$ cat config.mk
export PLATFORM = asap7
export DESIGN_NAME = weight_bias_loader_flat
export DESIGN_NICKNAME = d
export VERILOG_FILES = /design/src/rtl/weight_bias_loader_if.sv /design/src/rtl/weight_bias_loader.sv /design/src/flat_wrapper.sv
export SDC_FILE = /design/constraint.sdc
export NUM_CORES = 1
export LEC_CHECK = 0
export BUFFER_PORTS_ARGS = -buffer_cell BUFx4_ASAP7_75t_R
export CAP_MARGIN = 25
export CORE_MARGIN = 1
export CORE_UTILIZATION = 48
export CORNER = BC
export CTS_BUF_LIST = BUFx2_ASAP7_75t_R BUFx4_ASAP7_75t_R BUFx8_ASAP7_75t_R
export CTS_CLUSTER_SIZE = 10
export DETAILED_ROUTE_END_ITERATION = 6
export PLACE_DENSITY_LB_ADDON = 0.25
export SYNTH_ARGS = -nofsm -noshare
export SYNTH_HDL_FRONTEND = slang
export SYNTH_SLANG_ARGS = --single-unit
$ cat constraint.sdc
# times in ps, capacitances in fF
create_clock -name clk -period 220 [get_ports clk]
set_input_delay 55 -clock clk [delete_from_list [all_inputs] [get_ports clk]]
set_output_delay 55 -clock clk [all_outputs]
set_load 2 [all_outputs]
$ cat src/rtl/weight_bias_loader_if.sv
// Word stream from the AXI side into the weight/bias loader.
// The source (master) drives data/valid, the loader (slave) drives ready.
interface weight_bias_loader_if #(
  parameter int dataWidth = 16
);
  logic [dataWidth-1:0] s_data;
  logic                 s_valid;
  logic                 s_ready;

  modport master (output s_data, output s_valid, input s_ready);
  modport slave  (input s_data, input s_valid, output s_ready);
endinterface

$ cat src/rtl/weight_bias_loader.sv
// Configuration master for one ELM layer: turns a flat word stream into the
// per-neuron broadcast of numWeight weights followed by one bias word,
// in ascending neuron order. All outputs are registered.
module weight_bias_loader #(
  parameter int dataWidth  = 16,
  parameter int numWeight  = 128,
  parameter int numNeurons = 64
) (
  input  logic                     clk,
  input  logic                     rst,
  input  logic                     start,
  input  logic [2*dataWidth:0]     layer_sel,
  weight_bias_loader_if.slave      s_bus,
  output logic [dataWidth-1:0]     weightValue,
  output logic                     weightValid,
  output logic [dataWidth-1:0]     biasValue,
  output logic                     biasValid,
  output logic [2*dataWidth:0]     config_layer_num,
  output logic [2*dataWidth:0]     config_neuron_num,
  output logic                     busy,
  output logic                     done
);

  localparam int CFG_W = 2*dataWidth + 1;
  localparam int WC_W  = $clog2(numWeight) + 1;
  localparam int NC_W  = (numNeurons > 1) ? $clog2(numNeurons) : 1;

  localparam logic [WC_W-1:0] W_LAST = WC_W'(numWeight - 1);
  localparam logic [NC_W-1:0] N_LAST = NC_W'(numNeurons - 1);

  typedef enum logic [1:0] {
    S_IDLE,
    S_WEIGHT,
    S_BIAS,
    S_DONE
  } state_t;

  state_t          state;
  logic [WC_W-1:0] w_cnt;
  logic [NC_W-1:0] n_cnt;
  logic            beat;

  // A word moves only when the loader is ready and the source offers one.
  assign beat = s_bus.s_valid & s_bus.s_ready;

  // Load sequencer: state, counters and every registered output.
  // NOTE: state is updated with non-blocking assignments so every branch sees
  // the pre-edge values of state and counters, exactly like the hardware.
  always_ff @(posedge clk or posedge rst) begin
    if (rst) begin
      state             <= S_IDLE;
      w_cnt             <= '0;
      n_cnt             <= '0;
      s_bus.s_ready     <= 1'b0;
      weightValue       <= '0;
      weightValid       <= 1'b0;
      biasValue         <= '0;
      biasValid         <= 1'b0;
      config_layer_num  <= '0;
      config_neuron_num <= '0;
      busy              <= 1'b0;
      done              <= 1'b0;
    end else begin
      // Strobes last exactly one cycle unless re-asserted below.
      weightValid <= 1'b0;
      biasValid   <= 1'b0;
      done        <= 1'b0;
      // Lags n_cnt by one cycle so it still names the current neuron while
      // that neuron's bias strobe is on the bus.
      config_neuron_num <= CFG_W'(n_cnt);

      case (state)
        S_IDLE: begin
          if (start) begin
            state             <= S_WEIGHT;
            s_bus.s_ready     <= 1'b1;
            busy              <= 1'b1;
            w_cnt             <= '0;
            n_cnt             <= '0;
            config_layer_num  <= layer_sel;
            config_neuron_num <= '0;
          end
        end

        S_WEIGHT: begin
          if (beat) begin
            weightValue <= s_bus.s_data;
            weightValid <= 1'b1;
            if (w_cnt == W_LAST) begin
              w_cnt <= '0;
              state <= S_BIAS;
            end else begin
              w_cnt <= w_cnt + 1'b1;
            end
          end
        end

        S_BIAS: begin
          if (beat) begin
            biasValue <= s_bus.s_data;
            biasValid <= 1'b1;
            if (n_cnt == N_LAST) begin
              state         <= S_DONE;
              s_bus.s_ready <= 1'b0;
              done          <= 1'b1;
            end else begin
              n_cnt <= n_cnt + 1'b1;
              state <= S_WEIGHT;
            end
          end
        end

        S_DONE: begin
          state <= S_IDLE;
          busy  <= 1'b0;
        end

        default: begin
          state         <= S_IDLE;
          s_bus.s_ready <= 1'b0;
          busy          <= 1'b0;
        end
      endcase
    end
  end

endmodule

$ cat src/flat_wrapper.sv
// flat-port wrapper written by rule: the top's interface ports become plain ports
module weight_bias_loader_flat 
#(
  parameter int dataWidth  = 16,
  parameter int numWeight  = 128,
  parameter int numNeurons = 64
)
  (clk, rst, start, layer_sel, weightValue, weightValid, biasValue, biasValid, config_layer_num, config_neuron_num, busy, done, s_bus_s_data, s_bus_s_valid, s_bus_s_ready);
  weight_bias_loader_if #(.dataWidth(dataWidth)) s_bus_i ();
  input  logic clk;
  input  logic rst;
  input  logic start;
  input  logic [2*dataWidth:0] layer_sel;
  output logic [dataWidth-1:0] weightValue;
  output logic weightValid;
  output logic [dataWidth-1:0] biasValue;
  output logic biasValid;
  output logic [2*dataWidth:0] config_layer_num;
  output logic [2*dataWidth:0] config_neuron_num;
  output logic busy;
  output logic done;
  input wire logic [$bits(s_bus_i.s_data)-1:0] s_bus_s_data;
  input wire logic [$bits(s_bus_i.s_valid)-1:0] s_bus_s_valid;
  output wire logic [$bits(s_bus_i.s_ready)-1:0] s_bus_s_ready;
  assign s_bus_i.s_data = s_bus_s_data;
  assign s_bus_i.s_valid = s_bus_s_valid;
  assign s_bus_s_ready = s_bus_i.s_ready;
  weight_bias_loader #(.dataWidth(dataWidth), .numWeight(numWeight), .numNeurons(numNeurons)) u_core (.clk(clk), .rst(rst), .start(start), .layer_sel(layer_sel), .s_bus(s_bus_i), .weightValue(weightValue), .weightValid(weightValid), .biasValue(biasValue), .biasValid(biasValid), .config_layer_num(config_layer_num), .config_neuron_num(config_neuron_num), .busy(busy), .done(done));
endmodule
* Yosys cells after proc, flatten, opt, wreduce, memory -nomap -nowiden
Cells that the tools add are included.
Widths: inputs -> output; s select.
** Word-level totals
- Input bits :: 53
- Output and inout port bits :: 103
- Logic and storage cells :: 65
- Register bits after elaboration :: 119
** Operators by class
- Reductions and logical operators :: 12
- Bitwise operators :: 1
- $add $sub $neg :: 2
- Equality and inequality tests :: 11
- Mux-type cells :: 27
** Operators with widths (number)
- $mux 33 :: 1
- $mux 6 :: 4
- $mux 8 :: 3
- $pmux 8 s2 :: 1
- $pmux 6 s2 :: 1
- $reduce_and 4->1 :: 3
- $mux 2 :: 5
- $mux 1 :: 9
- $add 8x1->8 const B :: 1
- $eq 8x7->1 const B :: 1
- $ne 2x1->1 const B :: 4
- $pmux 2 s4 :: 1
- $reduce_and 2->1 :: 4
- $add 6x1->6 const B :: 1
- $eq 6x6->1 const B :: 1
- $reduce_bool 2->1 :: 3
- $eq 2x2->1 const B :: 2
- $ne 2x2->1 const B :: 2
- $pmux 1 s2 :: 2
- $reduce_and 3->1 :: 1
- $eq 2x1->1 const B :: 1
- $logic_not 2->1 :: 1
- $and 1x1->1 :: 1

* Depth between registers and ports, before layout
Gate-level depths: netlist of the first run.
- Word-level depth :: 4
- Gate-level depth with buffers :: 7
- Gate-level depth less buffers :: 5

* Worst setup path after synthesis of the first run
Ideal clock, no wire load.
- Path type :: reg-to-reg
- Start point :: reg u_core.n_cnt[0]
- End point :: reg u_core.n_cnt[4]
- Setup time :: 14.8 ps
- Data required time :: 205.2 ps
- Period minus slack after synthesis :: 190.2 ps
- Slack :: 29.8 ps
- Data arrival time :: 175.4 ps
- Stages on the path, launching flop included :: 6
- Path through :: DFFASRHQNx1 -> OR4x1 -> OR5x1 -> BUFx6f -> NAND3x2 -> AO221x2
** On the way
- Word-level cells in the longest chain between the ends :: 4
** Ends and longest elaborated chain
- start: declaration :: line weight_bias_loader.sv:40 : logic [NC_W-1:0] n_cnt;
- start signal: assignment :: line weight_bias_loader.sv:107 : n_cnt <= n_cnt + 1'b1;
- $add 6x1->6 :: line weight_bias_loader.sv:107
- $mux 6 :: line weight_bias_loader.sv:102 : if (n_cnt == N_LAST) begin
- $mux 6 :: line weight_bias_loader.sv:99 : if (beat) begin
- $pmux 6 s2 :: line weight_bias_loader.sv:72 : case (state)
Parallel ways exist; a longest one is shown, timed or not. The select of a mux whose other input is x is not followed.
A chain may end at the register's enable or synchronous reset.

* Worst setup path after layout of the first run
- Start point :: reg, netlist name u_core.s_bus.s_ready
- End point :: out s_bus_s_ready
** RTL lines
- end: declaration :: line flat_wrapper.sv:24 : output wire logic [$bits(s_bus_i.s_ready)-1:0] s_bus_s_ready;
No word-level cell between the ends.

==> results of run 1 <==
==> kinds of logic after synthesis <==
logic type             Yosys count
XOR/XNOR                         1
AND/OR/NAND/NOR                110
other                            2
flip-flops                      92
buffers and inverters          136
AO/OA/AOI/OAI                   91
==> synthesized netlist by cell type, types with 3 or more instances <==
cell         count
AND2x2           4
AND3x1           9
AND4x2           3
AO21x1           8
BUFx2           38
BUFx3            4
DFFASRHQNx1     92
INVx1           88
NAND2x1          3
NOR2x1           8
OA211x2          5
OA21x2          66
OAI21x1          5
OR2x2           69
OR3x1            4
OR4x1            4
OR5x1            3
==> power breakdown <==
part | internal (mW) | switching (mW) | total [mW]
Clock | 0.113 | 0.206 | 0.320
Combinational | 0.344 | 0.242 | 0.586
Sequential | 0.657 | 0.0529 | 0.710
Total | 1.11 | 0.501 | 1.62
==> per-layer routing <==
layer,vias up,GRT usage
M1,1642,-
M2,2331,0.1938
M7,-,0
M6,0,0
M5,0,0.04634
M3,326,0.1713
M4,110,0.03009
==> through the flow <==
stage | util | worst slack [ps] | instance area, um2 | hold slack (ps) | instances
global route | 0.6573 | 0.7030 | 82.51 | 16.95 | 746
CTS | 0.6573 | 7.317 | 82.51 | 18.71 | 746
finish | 0.6573 | 7.798 | 82.51 | 19.56 | 746
floorplan | - | 29.82 | 67.65 | 41.62 | 549
global placement | 0.6465 | 22.71 | 81.15 | 45.55 | 730
detailed placement | 0.6465 | 20.78 | 81.15 | 45.70 | 730
==> worst paths after layout <==
check,cells past startpoint,endpoint,startpoint,slack [ps]
hold / removal,2,u_core.config_layer_num[31],rst,20
setup reg to reg,4,u_core.weightValue[7],u_core.state[1],18
max in group asynchronous,3,u_core.config_layer_num[20],rst,145
min in group clk,2,u_core.config_layer_num[31],layer_sel[31],24
setup / recovery,2,s_bus_s_ready,u_core.s_bus.s_ready,8
hold reg to reg,1,u_core.config_neuron_num[5],u_core.n_cnt[5],44
==> critical path, stage by stage, from the launching register on <==
cell and delay, ps:
DFFASRHQNx1 58, INVx1 25, BUFx4 26
==> layout by cell type, fill, tap and decap left out, types with 2 or more instances in the layout <==
cell type / instances
OR2x2: 69
TIELOx1: 27
OA21x2: 66
OR5x1: 3
OR3x1: 4
AND4x2: 3
AND3x1: 9
INVx2: 8
OA211x2: 5
AO21x1: 8
BUFx4: 137
INVx3: 2
DFFASRHQNx1: 92
AO221x1: 2
TIEHIx1: 92
OAI21x1: 5
NOR2x1: 8
INVx1: 87
BUFx3: 13
AND2x2: 4
NAND2x1: 3
OR4x1: 4
BUFx6f: 3
==> registers in the layout (all words and copies together) (netlist names) <==
register and flops:
u_core.done 1, u_core.weightValue 16, u_core.state 2, u_core.weightValid 1
u_core.s_bus.s_ready 1, u_core.w_cnt 8, u_core.biasValid 1, u_core.busy 1
u_core.config_layer_num 33, u_core.biasValue 16, u_core.n_cnt 6, u_core.config_neuron_num 6
==> final cells by class <==
type                       count  share of cell area
tap                           82             0.02898
tie                          119             0.06309
sequential                    92              0.4227
clock inverter                 6            0.004418
multi-input combinational    202              0.2423
inverter                      91             0.04913
clock buffer                  10             0.01202
timing repair buffer         144              0.1774
==> reports/results.txt, run 1 <==
Async SR Flop Fraction = 1.000
Yosys top cell by area = DFFASRHQNx1
Lkg Pwr = 42.12 nW
Worst-skew pair later-pin latency = 49 ps
Slew HR = 0.7914
Clk_skew = 3.629 ps
Min-delay worst type = in -> async
# DRC = 0
Worst-case clock buffer depth = 2
Initial core utilization = 0.4980
Routed wire length on M3 = 589 um
Total GRT Usage = 0.08890
CTS buffer count = 9
Die height = 13.41 um
Avg Inst Size Synth = 0.1447 um2
Worst-path clk slew = 19 ps
Final Max Slew Viols = 0
GRT Residual Overflow = 0
Simple-gate share of the synthesized area = 0.1621
Min Tclk post-route = 212.2 ps
Io pins = 156
Router iterations before antenna repair = 3
# setup viols final = 0
Yosys top cell area share = 0.5578
Routed wl M4 = 127 um
Outcome = completed
CTS tree = done
DIE AREA = 179.9 um2
NumNets Final = 712
Antenna cells = 0
IO buf count = 128
Register area share after synthesis = 0.5578
Xor/xnor share of the synthesized area = 0.002565
Tcrit/Tclk final = 0.9646
Main combinational cell family by area after synthesis = simple AND/OR/NAND/NOR gates
Die Wd = 13.41 um
Synth area leaders = DFFASRHQNx1, OA21x2, OR2x2, INVx1, BUFx2
Post-DRT Antenna Nets = 0
Least-Margin Pin Slew = 66.74 ps
Placed wire-length estimate = 975.4 um
CTS H-tree depth = 3
First-pass GRT wire length = 2039 um
CTS Hold Bufs = 0
Vias in the first global route = 4369
DRT M2 WL = 456 um
Crit path DAT = 157 ps
Row cnt = 41
Vias per cell = 5.910
Final hold violations = 0
Post-cts gate resize count = 0
WL/cell = 1.694 um
Crit-path max FO = 6
Synth Instances = 432
Worst EP required = 165 ps
Vias = 4409
Core box area = 125.5 um2
WS Path Type = reg -> out
Area occupied by multi-input gates = 19.99 um2
Max-cap violations = 0
Main synth FF type = DFFASRHQNx1
Maximum vdd ir drop = 5301 uV
Post-CTS setup buffer count = 0
Final TNS setup = 0 ps
Fmax = 4712 MHz
WL final = 1264 um
Share of layout cells above drive strength 1 = 0.4759
CP Launch Type = register
Top layer in use = M5
Distinct cell type count after synthesis = 33
Detailed Route Iter0 Violations = 84
Crit end category = output pin
Filler cells = 687
Compound-gate portion of the synthesized area = 0.1551
Cell Pwr Density = 19580 mW/mm2
Synth warn = 1
Mapped cell area = 62.52 um2
Post-synthesis adder-cell area fraction = 0
Synth Register Bits = 92
Root buffer cell = BUFx4
Synthesis-to-layout area growth = 31.97%
Largest net degree at the start of global routing = 41
RSZ-0062 raised after global routing = no
FF+latch area = 34.88 um2
CTS Sinks = 92
Power Total = 1.616 mW
Final GP Congestion = 0.5264
No activity file was read; power rests on OpenSTA's default activity.
==> run 2, diff against run 1 <==
--- a/config.mk
+++ b/config.mk
@@ -13,7 +13,7 @@
 export CTS_BUF_LIST = BUFx2_ASAP7_75t_R BUFx4_ASAP7_75t_R BUFx8_ASAP7_75t_R
 export CTS_CLUSTER_SIZE = 10
 export DETAILED_ROUTE_END_ITERATION = 6
-export PLACE_DENSITY_LB_ADDON = 0.25
+export PLACE_DENSITY = 0.8
 export SYNTH_ARGS = -nofsm -noshare
 export SYNTH_HDL_FRONTEND = slang
 export SYNTH_SLANG_ARGS = --single-unit
==> reports/results.txt, run 2 (synthesis results as in run 1) <==
Hold Crit Depth = 2
Crit-path max FO = 6
WL/cell = 1.784 um
Slowest CP cell = DFFASRHQNx1
Worst EP required = 165 ps
Reg with most FFs = u_core.config_layer_num
Power Total = 1.646 mW
CTS buffer count = 9
Slew HR = 0.7513
Reg2reg setup slack = 14 ps
Max incr delay on CP = 59 ps
Row cnt = 41
Vias per cell = 6.048
Crit path DAT = 157 ps
DIE AREA = 179.9 um2
Core box area = 125.5 um2
CTS tree = done
Placed wire-length estimate = 1006 um
Total GRT Usage = 0.09149
CTS Hold Bufs = 0
Share of layout cells above drive strength 1 = 0.4743
WL final = 1327 um
Final Max Slew Viols = 0
Router iterations before antenna repair = 2
Biggest registers after layout = u_core.config_layer_num (33), u_core.biasValue (16), u_core.weightValue (16)
Largest net degree at the start of global routing = 42
Reg-to-Reg End = u_core.n_cnt[1]
Crit end category = output pin
Initial core utilization = 0.4980
Worst Hold Launch = layer_sel[14]
Buf+Inv Stages, Crit Path = 2
Maximum vdd ir drop = 6714 uV
Final hold violations = 0
Lkg Pwr = 42.27 nW
NumNets Final = 712
Die height = 13.41 um
Vias = 4500
Top delay family on crit path = flip-flops
Post-DRT Antenna Nets = 0
Post-CTS setup buffer count = 0
Hold WS = 25.01 ps
RSZ-0062 raised after global routing = no
Most common cell after layout, fill and taps aside = BUFx4
Worst-skew pair later-pin latency = 48 ps
Tcrit/Tclk final = 0.9652
Root buffer cell = BUFx4
Min-delay worst type = in -> reg
# setup viols final = 0
# DRC = 0
Commonest non-fill, non-tap cells in the layout = BUFx4, DFFASRHQNx1, TIEHIx1
Hold Path Sink = u_core.config_layer_num[14]
WS Path Type = reg -> out
Worst reg2reg path depth = 4
Cell Pwr Density = 19910 mW/mm2
CP cell instances = INVx1 > BUFx4
First-pass GRT wire length = 2101 um
Outcome = completed
CTS H-tree depth = 3
Detailed Route Iter0 Violations = 123
Antenna cells = 0
Max-cap violations = 0
Least-Margin Pin Slew = 79.59 ps
Worst-case clock buffer depth = 2
IO buf count = 128
CP Launch Type = register
Worst-path clk slew = 19 ps
Fmax = 4709 MHz
Max FFs per register = 33
Synthesis-to-layout area growth = 32.25%
Min Tclk post-route = 212.3 ps
Fin util = 0.6587
Io pins = 156
Final TNS setup = 0 ps
GRT Residual Overflow = 0
CTS Sinks = 92
Post-cts gate resize count = 0
Final GP Congestion = 0.5358
Clk_skew = 3.199 ps
FF-to-FF Start = u_core.n_cnt[3]
Vias in the first global route = 4351
Die Wd = 13.41 um
run 2: cell types whose count changed in the layout (fill, tap and decap cells not counted), sizes merged:
cell  delta
INV      -4
BUF      +2
run 2: worst max path at each step:
| stage | depth (start not counted) | start | endpoint |
|---|---|---|---|
| 2_1_floorplan | 5 | u_core.n_cnt[0] | u_core.n_cnt[4] |
| 3_3_place_gp | 4 | u_core.n_cnt[3] | u_core.n_cnt[4] |
| 3_5_place_dp | 4 | u_core.n_cnt[3] | u_core.n_cnt[4] |
| 4_1_cts | 2 | u_core.s_bus.s_ready | s_bus_s_ready |
| 5_1_grt | 2 | u_core.s_bus.s_ready | s_bus_s_ready |
| 6_report | 2 | u_core.s_bus.s_ready | s_bus_s_ready |
run 2: cell type report:
| cell class | count | area (um2) |
|---|---|---|
| inverter | 91 | 4.053 |
| clock inverter | 2 | 0.1312 |
| timing repair buffer | 144 | 14.70 |
| clock buffer | 12 | 1.341 |
| tap | 82 | 2.391 |
| multi-input combinational | 202 | 19.99 |
| sequential | 92 | 34.88 |
| fill | 673 | 42.85 |
| tie | 119 | 5.205 |
run 2: report_power, final:
part	leakage, nW	switching (mW)	internal, mW
Combinational	30.4	0.245	0.346
Sequential	10.7	0.0540	0.658
Clock	1.11	0.196	0.148
run 2: worst register-to-register path, stage by stage, from the launching register on:
cell and delay (ps):
DFFASRHQNx1 53, OR4x1 32, OR5x1 55, NAND3x2 28, AO221x1 25
run 2: layer usage:
metal,vias up,routed length [um],part of all wire,track usage
M1,1640,-,-,-
M2,2395,461,0.35,0.1999
M3,354,631,0.48,0.1790
M4,111,141,0.11,0.02987
M5,0,92,0.069,0.04495
M6,0,0,0,0
M7,-,0,0,0
run 2: metrics by stage:
step                std cells  cell area (um2)  setup slack (ps)
floorplan                 549            67.65             29.82
global placement          730            81.21             22.67
detailed placement        730            81.21             17.38
CTS                       744            82.68             8.071
global route              744            82.68             2.297
finish                    744            82.68             7.651
